## src/rtl/ac97_frame_tx_if.sv

```systemverilog
// Shifter handshake between the audio controller and ac97_frame_tx.
interface ac97_frame_tx_if #(
    parameter int WORD_BITS = 76
);
    logic [WORD_BITS-1:0] shft_data;
    logic                 shft_load;
    logic                 shft_ready;

    modport master (output shft_data, output shft_load, input shft_ready);
    modport slave  (input shft_data, input shft_load, output shft_ready);
endinterface

```

## src/rtl/ac97_frame_tx.sv

```systemverilog
// AC'97 output frame serializer: one 76-bit word per 256-bit frame, MSB first.
// Define AC97_TX_UNDERRUN_REPEAT_EN to resend the last word on underrun.
module ac97_frame_tx #(
    parameter int FRAME_BITS = 256,
    parameter int WORD_BITS  = 76,
    parameter int SYNC_BITS  = 16
) (
    input  logic          clk,
    input  logic          rst_n,
    input  logic          en,
    ac97_frame_tx_if.slave shft,
    output logic          sync,
    output logic          sdata_out,
    output logic          frame_start,
    output logic          overflow
);
    localparam int CW = $clog2(FRAME_BITS);

    typedef enum logic {IDLE, RUN} state_t;

    state_t               state_q, state_d;
    logic [CW-1:0]        bit_cnt_q, bit_cnt_d;
    logic [WORD_BITS-1:0] frame_q, frame_d;
    logic [WORD_BITS-1:0] hold_q, hold_d;
    logic                 full_q, full_d;
    logic                 ready_q, ready_d;
    logic                 sync_q, sync_d;
    logic                 sdata_q, sdata_d;
    logic                 fs_q, fs_d;
    logic                 ovf_q, ovf_d;
    logic                 start;
`ifdef AC97_TX_UNDERRUN_REPEAT_EN
    logic [WORD_BITS-1:0] last_q, last_d;
`endif

    always_comb begin
        state_d   = state_q;
        bit_cnt_d = bit_cnt_q;
        frame_d   = frame_q;
        hold_d    = hold_q;
        full_d    = full_q;
        ovf_d     = ovf_q | (shft.shft_load & full_q);
        sync_d    = 1'b0;
        sdata_d   = 1'b0;
        fs_d      = 1'b0;
        start     = 1'b0;
`ifdef AC97_TX_UNDERRUN_REPEAT_EN
        last_d    = last_q;
`endif
        case (state_q)
            IDLE: begin
                if (en) begin
                    state_d = RUN;
                    start   = 1'b1;
                end
            end
            RUN: begin
                if (bit_cnt_q == CW'(FRAME_BITS - 1)) begin
                    // Enable is only sampled at the frame boundary.
                    if (en) begin
                        start = 1'b1;
                    end else begin
                        state_d   = IDLE;
                        bit_cnt_d = '0;
                        frame_d   = '0;
                    end
                end else begin
                    bit_cnt_d = bit_cnt_q + 1'b1;
                    frame_d   = frame_q << 1;
                    sync_d    = (bit_cnt_d < CW'(SYNC_BITS));
                    sdata_d   = frame_d[WORD_BITS-1];
                end
            end
            default: state_d = IDLE;
        endcase

        if (start) begin
            bit_cnt_d = '0;
            fs_d      = 1'b1;
            sync_d    = 1'b1;
            if (full_q) begin
                frame_d = hold_q;
                full_d  = 1'b0;
`ifdef AC97_TX_UNDERRUN_REPEAT_EN
                last_d  = hold_q;
`endif
            end else begin
`ifdef AC97_TX_UNDERRUN_REPEAT_EN
                frame_d = last_q;
`else
                frame_d = '0;
`endif
            end
            sdata_d = frame_d[WORD_BITS-1];
        end

        // A load coinciding with an underrun latch is kept for the next frame.
        if (shft.shft_load && !full_q) begin
            hold_d = shft.shft_data;
            full_d = 1'b1;
        end
        ready_d = ~full_d;
    end

    always_ff @(posedge clk or negedge rst_n) begin
        if (!rst_n) begin
            state_q   <= IDLE;
            bit_cnt_q <= '0;
            frame_q   <= '0;
            hold_q    <= '0;
            full_q    <= 1'b0;
            ready_q   <= 1'b1;
            sync_q    <= 1'b0;
            sdata_q   <= 1'b0;
            fs_q      <= 1'b0;
            ovf_q     <= 1'b0;
        end else begin
            state_q   <= state_d;
            bit_cnt_q <= bit_cnt_d;
            frame_q   <= frame_d;
            hold_q    <= hold_d;
            full_q    <= full_d;
            ready_q   <= ready_d;
            sync_q    <= sync_d;
            sdata_q   <= sdata_d;
            fs_q      <= fs_d;
            ovf_q     <= ovf_d;
        end
    end

`ifdef AC97_TX_UNDERRUN_REPEAT_EN
    always_ff @(posedge clk or negedge rst_n) begin
        if (!rst_n) last_q <= '0;
        else        last_q <= last_d;
    end
`endif

    assign shft.shft_ready = ready_q;
    assign sync            = sync_q;
    assign sdata_out       = sdata_q;
    assign frame_start     = fs_q;
    assign overflow        = ovf_q;
endmodule

```

## src/flat_wrapper.sv

```systemverilog
// flat-port wrapper written by rule: the top's interface ports become plain ports
module ac97_frame_tx_flat 
#(
    parameter int FRAME_BITS = 256,
    parameter int WORD_BITS  = 76,
    parameter int SYNC_BITS  = 16
)
  (clk, rst_n, en, sync, sdata_out, frame_start, overflow, shft_shft_data, shft_shft_load, shft_shft_ready);
  ac97_frame_tx_if #(.WORD_BITS(WORD_BITS)) shft_i ();
  input  logic clk;
  input  logic rst_n;
  input  logic en;
  output logic sync;
  output logic sdata_out;
  output logic frame_start;
  output logic overflow;
  input wire logic [$bits(shft_i.shft_data)-1:0] shft_shft_data;
  input wire logic [$bits(shft_i.shft_load)-1:0] shft_shft_load;
  output wire logic [$bits(shft_i.shft_ready)-1:0] shft_shft_ready;
  assign shft_i.shft_data = shft_shft_data;
  assign shft_i.shft_load = shft_shft_load;
  assign shft_shft_ready = shft_i.shft_ready;
  ac97_frame_tx #(.FRAME_BITS(FRAME_BITS), .WORD_BITS(WORD_BITS), .SYNC_BITS(SYNC_BITS)) u_core (.clk(clk), .rst_n(rst_n), .en(en), .shft(shft_i), .sync(sync), .sdata_out(sdata_out), .frame_start(frame_start), .overflow(overflow));
endmodule
```

## config.mk

```make
export PLATFORM = ihp-sg13g2
export DESIGN_NAME = ac97_frame_tx_flat
export DESIGN_NICKNAME = d
export VERILOG_FILES = /design/src/rtl/ac97_frame_tx_if.sv /design/src/rtl/ac97_frame_tx.sv /design/src/flat_wrapper.sv
export SDC_FILE = /design/constraint.sdc
export NUM_CORES = 1
export LEC_CHECK = 0
export BUFFER_PORTS_ARGS = -buffer_cell sg13g2_buf_4
export CAP_MARGIN = 20
export CORE_ASPECT_RATIO = 2
export CORE_MARGIN = 22
export CORE_UTILIZATION = 52
export DETAILED_ROUTE_END_ITERATION = 10
export HOLD_SLACK_MARGIN = 0.12
export PLACE_DENSITY = 0.78
export SLEW_MARGIN = 20
export SYNTH_ARGS = -nofsm -noshare
export SYNTH_HDL_FRONTEND = slang
export SYNTH_SLANG_ARGS = --single-unit
```

## constraint.sdc

```tcl
create_clock -name clk -period 1.3 [get_ports clk]
set_input_delay 0.195 -clock clk [delete_from_list [all_inputs] [get_ports clk]]
set_output_delay 0.195 -clock clk [all_outputs]
set_load 0.1 [all_outputs]
```

After elaboration in Yosys (flattened, before gate mapping)
Index checks and enable logic that the tools add are counted.

word-level totals
  register bits = 166
  logic and storage cells = 45

cells by class
  muxes and demuxes = 23
  reductions and logical operators = 4
  bitwise operators = 4
  add/sub/neg operators = 1
  order comparisons = 1
  equal/unequal tests = 2

operators with widths
  operator             count
  $mux 75              4
  $mux 76              1
  $mux 8               4
  $mux 1               12
  $add 8x1->8 const B  1
  $eq 8x8->1 const B   1
  $lt 8x5->1 const B   1
  $pmux 1 s2           2
  $ne 3x2->1 const B   1
  $not 1->1            2
  $reduce_and 2->1     1
  $reduce_bool 2->1    1
  $and 1x1->1          1
  $logic_and 1x1->1    1
  $logic_not 1->1      1
  $or 1x1->1           1

Logic depth before layout (Yosys ltp)
Gate-level depths: netlist of the first run.

  depth in word-level cells = 6
  depth in mapped cells = 9
  gate-level depth less buffers = 4

Worst setup path after synthesis of the first run
No wires, ideal clock.

  kind = register -> register
  start point = reg u_core.bit_cnt_q[5]
  end point = reg u_core.frame_q[25]
  period minus slack after synthesis = 1,174 ps
  required time = 1,184 ps
  path slack = 126 ps
  arrival = 1,058 ps
  stages on the path, launching flop included = 9
  cell sequence = dfrbpq_1 nand4_1 o21ai_1 buf_2 and3_2 buf_8 buf_16 buf_8 a21o_1

on the way
  longest elaborated chain between the ends = 5

ends and longest elaborated chain
  element                                                           line                  text
  from (decl)                                                       ac97_frame_tx.sv:22   logic [CW-1:0] bit_cnt_q, bit_cnt_d;
  from (signal assigned)                                            ac97_frame_tx.sv:119  bit_cnt_q <= bit_cnt_d;
  $eq 8x8->1 (*)                                                    ac97_frame_tx.sv:58   if (bit_cnt_q == CW'(FRAME_BITS - 1)) begin
  $mux 1                                                            ac97_frame_tx.sv:58
  $pmux 1 s2                                                        ac97_frame_tx.sv:50   case (state_q)
  $ne 3x2->1 (no source line) or $reduce_bool 2->1 (tied branches)  --
  $reduce_and 2->1 (no source line)                                 --
  to (signal assigned)                                              ac97_frame_tx.sv:120  frame_q <= frame_d;
  to (decl)                                                         ac97_frame_tx.sv:23   logic [WORD_BITS-1:0] frame_q, frame_d;

Mark *: on every way between the ends. The rest lies on a longest branch, timed or not. The select of a mux whose other input is x is not followed.
A chain may end at the register's enable or synchronous reset.

Final worst setup path of the first run
  start point = reg u_core.bit_cnt_q[3]
  end point = reg u_core.frame_q[3]

The elaborated chain is that of the path after synthesis.

==> impl_metrics.sql, run 1 <==
INSERT INTO impl_metrics (metric_group, metric, value, unit) VALUES
('layout', 'layout_common_cells', 'sg13g2_dfrbpq_1, sg13g2_buf_4, sg13g2_inv_1', ''),
('routing', 'drc', '0', ''),
('routing', 'detail_route.vias_per_cell', '5.89', ''),
('timing', 'final-hold-violation-count', '0', ''),
('outcome', 'result_of_the_run', 'complete, but fails checks', ''),
('worst_setup_path', 'worst-path-max-fanout', '8', ''),
('worst_setup_path', 'crit_path_end_kind', 'flop', ''),
('grt', 'largest_net_degree_at_the_start_of_global_routing', '17', ''),
('timing', 'setup_ws', '27.2', 'ps'),
('synthesis', 'ys_seq_elements', '166', ''),
('timing', 'finClkSkew', '9.57', 'ps'),
('timing', 'slew_violations', '0', ''),
('routing', 'drtIter0Drc', '299', ''),
('power', 'power.density_cell_area', '827', 'mW/mm2'),
('floorplan', 'floorplan.io_pins', '85', ''),
('floorplan', 'floorplan.die_area', '0.0418', 'mm2'),
('routing', 'ant_nets', '0', ''),
('synthesis', 'ys_top_cells_by_area', 'sg13g2_dfrbpq_1, sg13g2_mux2_1, sg13g2_a21o_1', ''),
('placed_design', 'routabilityCongestion', '0.513', ''),
('timing', 'clock.fmax', '786', 'MHz'),
('power', 'power.ir.vdd_worst', '12300', 'uV'),
('layout', 'final_nets', '986', ''),
('timing', 'final.setup.tns', '0', 'ps'),
('timing', 'fanout_violations', '1', ''),
('layout', 'register_area', '0.00814', 'mm2'),
('floorplan', 'start_util', '0.523', ''),
('floorplan', 'die_width', '156', 'um'),
('clock_network', 'cts_root_buf', 'sg13g2_buf_8', ''),
('grt', 'grt_pass1_vias', '5732', ''),
('synthesis', 'synthesis.nets', '715', ''),
('floorplan', 'core-area', '0.0249', 'mm2'),
('layout', 'layout-area-overhead-vs-synth', '34.9', '%'),
('grt', 'grt_antenna_before_repair', '0', ''),
('grt', 'grt_first_pass_wirelength', '37800', 'um'),
('layout', 'layout-drive-gt1-share', '0.189', ''),
('layout', 'final.fill_count', '1020', ''),
('clock_network', 'clkTransAtPathRegs', '30', 'ps'),
('timing', 'slew_headroom', '0.911', ''),
('synthesis', 'synth_warnings', '1', ''),
('timing', 'timing_worst_slew_pin_value', '223', 'ps'),
('clock_network', 'clock_tree.htree_level_count', '5', ''),
('outcome', 'violations_in_the_final_reports', 'fanout limit', ''),
('worst_setup_path', 'cp-start-kind', 'flop', ''),
('timing', 'post-route-min-period', '1270', 'ps'),
('routing', 'route.detailed.wl_per_inst', '25.8', 'um'),
('grt', 'grt-ovfl-total', '0', ''),
('power', 'post-layout-total-power', '0.0146', 'W'),
('layout', 'total_area_of_multi_input_combinational_cells', '0.00400', 'mm2'),
('timing', 'timing.final.setup_violations', '0', ''),
('placed_design', 'placement.setup.worst_slack', '-15.3', 'ps'),
('power', 'p_leak', '632', 'nW'),
('clock_network', 'cts_tree', 'built', ''),
('routing', 'detailroute.via_count', '5361', ''),
('floorplan', 'floorplan.die.height', '268', 'um'),
('placed_design', 'placed_cells', '777', ''),
('placed_design', 'placement.io_buffers', '84', ''),
('worst_setup_path', 'worst_ep_arrival_time', '1510', 'ps'),
('worst_setup_path', 'crit_type', 'reg2reg', ''),
('layout', 'n_antenna_cell', '0', ''),
('clock_network', 'clock_insertion_delay_at_the_later_pin_of_the_skew_report', '370', 'ps'),
('timing', 'period_share', '0.979', ''),
('grt', 'overall_fraction_of_global_route_tracks_in_use', '0.0788', ''),
('min_path', 'min-delay-path-class', 'in2async', ''),
('synthesis', 'netlist_area', '0.0130', 'mm2'),
('layout', 'final_cells', '910', ''),
('clock_network', 'tritoncts.num_buffers', '49', ''),
('synthesis', 'part_of_the_yosys_area_used_for_sequential_elements', '0.623', ''),
('synthesis', 'post-synth-top-area-cell', 'sg13g2_dfrbpq_1', ''),
('layout', 'layout_commonest_cell', 'sg13g2_dfrbpq_1', ''),
('synthesis', 'synthesis.area_per_instance', '20.5', 'um2'),
('synthesis', 'syn_inst', '635', ''),
('worst_setup_path', 'reg2reg_slack', '30', 'ps'),
('worst_setup_path', 'worst_setup_path_startpoint', 'u_core.bit_cnt_q[3]', ''),
('synthesis', 'post-synth-top-area-fraction', '0.623', ''),
('clock_network', 'cts.sinks', '166', ''),
('worst_setup_path', 'regToRegStartpoint', 'u_core.bit_cnt_q[3]', ''),
('routing', 'drt_pre_antenna_iters', '4', ''),
('floorplan', 'nWellTaps', '0', ''),
('job', 'max_cap_viol_count', '0', ''),
('worst_setup_path', 'required', '1540', 'ps'),
('placed_design', 'place_hpwl', '16600', 'um'),
('clock_network', 'max-clock-path-buffers', '3', ''),
('synthesis', 'netlist-cell-type-count', '25', ''),
('routing', 'routed_wl', '23500', 'um'),
('floorplan', 'placementRows', '59', '');
-- Yosys cell counts, drive strengths merged --
library cell / n
dfrbpq: 166
a22oi: 3
inv: 81
a21o: 76
nand2: 77
nor4: 1
o21ai: 82
nand3: 2
mux2: 76
nand4: 5
nor3: 1
and2: 3
and3: 3
nor2: 4
nand2b: 3
nor2b: 2
xnor2: 1
buf: 41
a21oi: 7
xor2: 1
-- final timing paths --
check / endpoint / cells past startpoint
worst max-delay path: u_core.frame_q[3] / 6
worst min-delay path: u_core.frame_q[53] / 2
worst max register to register: u_core.frame_q[3] / 6
worst min register to register: u_core.overflow / 1
max in group asynchronous: u_core.hold_q[72] / 4
min in group clk: u_core.overflow / 1
-- per-layer routing --
| metal | vias to the layer above | wire [um] | global-route usage |
|---|---|---|---|
| Metal1 | 2797 | - | - |
| Metal2 | 2471 | 14000 | 0.219 |
| Metal3 | 93 | 9010 | 0.107 |
| Metal4 | 0 | 469 | 0.00162 |
| Metal5 | - | 0 | 0 |
-- final cells by class --
| cell class | count | area share |
|---|---|---|
| timing repair buffer | 261 | 0.198 |
| clock inverter | 6 | 0.00186 |
| clock buffer | 49 | 0.0855 |
| sequential | 166 | 0.463 |
| inverter | 81 | 0.0251 |
| multi-input combinational | 347 | 0.228 |
-- registers in the layout, summed over array words and instances, names as in the netlist --
register / cells
u_core.hold_q: 76
u_core.frame_q: 75
u_core.bit_cnt_q: 8
u_core.frame_start: 1
u_core.full_q: 1
u_core.overflow: 1
u_core.sdata_out: 1
u_core.shft.shft_ready: 1
u_core.state_q: 1
u_core.sync: 1
-- repair_timing --
| action | 4_1_cts | 5_1_grt |
|---|---|---|
| pin swaps | 0 | 3 |
| setup endpoints to repair | 2 | 54 |
| resized for setup | 1 | 10 |
| hold endpoints to repair | 83 | 0 |
| setup buffers | 0 | 0 |
| hold buffers | 78 | 0 |
-- where the power goes --
group,switching (W),internal (W)
sequential,0.000298,0.00784
combinational,0.000445,0.000664
clock,0.00166,0.00366
-- stage by stage --
stage / hold slack, ps / area, um2 / utilization
finish: 166 / 17600 / 0.706
global placement: 276 / 14700 / 0.591
CTS: 163 / 17600 / 0.704
detailed placement: 282 / 14700 / 0.591
global route: 164 / 17600 / 0.706
floorplan: 274 / 13000 / -
-- worst max-delay path, cell delays in order (launching register included) --
cell and delay (ps):
sg13g2_dfrbpq_2 210, sg13g2_nand4_1 180, sg13g2_o21ai_1 180, sg13g2_and3_2 230, sg13g2_buf_8 110, sg13g2_buf_2 120
sg13g2_a21o_1 120
-- cells by family after synthesis --
kind of cell / after synthesis / synth area share
buffers and inverters: 122 / 0.0699
multiplexers: 76 / 0.106
flip-flops: 166 / 0.623
AND/OR/NAND/NOR: 101 / 0.0606
XOR/XNOR: 2 / 0.00222
AO/OA/AOI/OAI: 168 / 0.138
Power figures use the tool's default switching activity.
==> run 2: changes to the inputs <==
- SETUP_SLACK_MARGIN: unset -> 0.5
==> run 2 against run 1 <==
Compared with the run above:
- the flow still finishes with violations (fanout limit)
- sequential share of layout area is 4.1 points lower
- first-iteration DRC count is 33% higher
- power is 2.9% higher
- final cell count is 5.6% higher
- non-clock buffer count is 50 higher
- core utilization is 7.0 points higher
- critical path type unchanged
- critical endpoint is now u_core.frame_q[2]
- highest routed layer is now Metal5
==> impl_metrics.sql, run 2 (same netlist as run 1, synthesis figures left out) <==
INSERT INTO impl_metrics (metric_group, metric, value, unit) VALUES
('outcome', 'result_of_the_run', 'complete, but fails checks', ''),
('outcome', 'violations_in_the_final_reports', 'fanout limit', ''),
('power', 'power.density_cell_area', '774', 'mW/mm2'),
('job', 'max_cap_viol_count', '0', ''),
('timing', 'finClkSkew', '9.44', 'ps'),
('timing', 'slew_violations', '0', ''),
('timing', 'period_share', '0.966', ''),
('routing', 'ant_nets', '0', ''),
('clock_network', 'cts_root_buf', 'sg13g2_buf_8', ''),
('grt', 'grt-ovfl-total', '0', ''),
('timing', 'slew_headroom', '0.894', ''),
('timing', 'clock.fmax', '796', 'MHz'),
('worst_setup_path', 'cp-start-kind', 'flop', ''),
('worst_setup_path', 'crit_type', 'reg2reg', ''),
('clock_network', 'cts.sinks', '166', ''),
('worst_setup_path', 'worst_ep_arrival_time', '1500', 'ps'),
('routing', 'routed_wl', '29900', 'um'),
('power', 'power.ir.vdd_worst', '10400', 'uV'),
('layout', 'final_core_util', '0.776', ''),
('clock_network', 'clock_insertion_delay_at_the_later_pin_of_the_skew_report', '370', 'ps'),
('layout', 'layout_common_cells', 'sg13g2_dfrbpq_1, sg13g2_inv_1, sg13g2_buf_4', ''),
('layout', 'n_antenna_cell', '0', ''),
('power', 'post-layout-total-power', '0.0150', 'W'),
('clock_network', 'tritoncts.num_buffers', '49', ''),
('placed_design', 'place_hpwl', '16600', 'um'),
('timing', 'final-hold-violation-count', '0', ''),
('worst_setup_path', 'cpLargestDelayFamily', 'simple AND/OR/NAND/NOR gates', ''),
('worst_setup_path', 'worstRegToRegCells', '6', ''),
('worst_setup_path', 'critical_path.slowest_cell', 'sg13g2_and3_2', ''),
('floorplan', 'floorplan.io_pins', '85', ''),
('timing', 'grt_setup_unrepaired', 'true', ''),
('floorplan', 'die_width', '156', 'um'),
('layout', 'regMostFlops', 'u_core.hold_q', ''),
('layout', 'layout_commonest_cell', 'sg13g2_dfrbpq_1', ''),
('routing', 'drt_pre_antenna_iters', '5', ''),
('layout', 'largest_reg_flops', '76', ''),
('floorplan', 'nWellTaps', '0', ''),
('timing', 'final.setup.tns', '0', 'ps'),
('placed_design', 'placement.io_buffers', '84', ''),
('grt', 'grt-busiest-layer', 'Metal2', ''),
('routing', 'route.detailed.wl_per_inst', '31.1', 'um'),
('worst_setup_path', 'worst-path-max-fanout', '6', ''),
('grt', 'largest_net_degree_at_the_start_of_global_routing', '17', ''),
('floorplan', 'placementRows', '59', ''),
('power', 'p_leak', '601', 'nW'),
('worst_setup_path', 'reg2reg_slack', '40', 'ps'),
('timing', 'timing_worst_slew_pin_value', '265', 'ps'),
('worst_setup_path', 'required', '1540', 'ps'),
('floorplan', 'core-area', '0.0249', 'mm2'),
('layout', 'final.fill_count', '785', ''),
('layout', 'layout_top_registers', 'u_core.hold_q (76), u_core.frame_q (75), u_core.bit_cnt_q (8)', ''),
('clock_network', 'clock_tree.htree_level_count', '5', ''),
('timing', 'fanout_violations', '1', ''),
('routing', 'detailroute.via_count', '5959', ''),
('worst_setup_path', 'crit_path_end_kind', 'flop', ''),
('grt', 'use_metal4', '0.00367', ''),
('clock_network', 'max-clock-path-buffers', '3', ''),
('timing', 'post-route-min-period', '1260', 'ps'),
('floorplan', 'floorplan.die.height', '268', 'um'),
('min_path', 'min-delay-path-class', 'in2async', ''),
('grt', 'overall_fraction_of_global_route_tracks_in_use', '0.0869', ''),
('layout', 'layout-area-overhead-vs-synth', '48.3', '%'),
('worst_setup_path', 'timing.critical_path.cells', 'nand4_1 > o21ai_1 > and3_2 > buf_8 > buf_16 > a21o_1', ''),
('layout', 'final_area', '0.0194', 'mm2'),
('worst_setup_path', 'critPathMaxStageDelay', '290', 'ps'),
('grt', 'grt.metal3_usage', '0.113', ''),
('routing', 'detail_route.vias_per_cell', '6.20', ''),
('routing', 'drtIter0Drc', '398', ''),
('worst_setup_path', 'cp.depth', '6', ''),
('floorplan', 'start_util', '0.523', ''),
('routing', 'drc', '0', ''),
('timing', 'timing.final.setup_violations', '0', ''),
('grt', 'grt_first_pass_wirelength', '41300', 'um'),
('grt', 'grt_pass1_vias', '5912', ''),
('floorplan', 'floorplan.die_area', '0.0418', 'mm2'),
('clock_network', 'clkTransAtPathRegs', '30', 'ps'),
('layout', 'layout-drive-gt1-share', '0.243', ''),
('placed_design', 'dpl-instance-area', '0.0146', 'mm2'),
('clock_network', 'cts_tree', 'built', ''),
('worst_setup_path', 'cp.buffers_inverters', '2', ''),
('grt', 'metal2_capacity_usage_during_global_routing', '0.246', ''),
('placed_design', 'routabilityCongestion', '0.510', ''),
('layout', 'final_nets', '1036', ''),
('grt', 'grt_antenna_before_repair', '0', '');
[run 2: changes by cell type in the layout (fill, tap and decap cells not counted), sizes merged]
| cell | change |
|---|---|
| buf | +51 |
[run 2: per-stage QoR]
stage / setup slack (ps) / hold WS, ps / instances
after floorplan: 155 / 274 / 635
after global placement: 27.2 / 278 / 776
after detailed placement: -46.2 / 279 / 777
after CTS: 105 / 174 / 943
after global routing: -37.5 / 178 / 961
final: 43.7 / 192 / 961
[run 2: power by group]
group	total (W)	switching, W	internal (W)
clock network	0.00540	0.00173	0.00367
logic	0.00142	0.000573	0.000847
registers	0.00817	0.000323	0.00784
[run 2: layer usage]
layer / wire length (um) / part of all wire / up-vias
Metal1: - / - / 2905
Metal5: 8 / 0.00027 / -
Metal4: 1690 / 0.057 / 2
Metal3: 10600 / 0.36 / 248
Metal2: 17500 / 0.59 / 2804
[run 2: layout make-up]
type	count	area, um2	area share
Clock inverter	6	32.7	0.00169
Sequential cell	166	8160	0.421
Clock buffer	50	1510	0.0781
Timing Repair Buffer	311	5180	0.268
Multi-Input combinational cell	347	4030	0.208
Inverter	81	443	0.0229
[run 2: timing repair]
action | in CTS | in global routing
pin swaps | 23 | 23
hold buffers | 78 | 0
hold endpoints to repair | 83 | 0
setup endpoints to repair | 170 | 165
resized for setup | 104 | 71
setup buffers | 32 | 18
[run 2: path summary, 6_finish.rpt]
| check | from | end |
|---|---|---|
| max reg2reg | u_core.bit_cnt_q[4] | u_core.frame_q[2] |
| max | u_core.bit_cnt_q[4] | u_core.frame_q[2] |
| min | rst_n | u_core.frame_q[20] |
| min reg2reg | u_core.hold_q[75] | u_core.sdata_out |
| min in group clk | en | u_core.frame_q[74] |
| max in group asynchronous | rst_n | u_core.frame_q[31] |
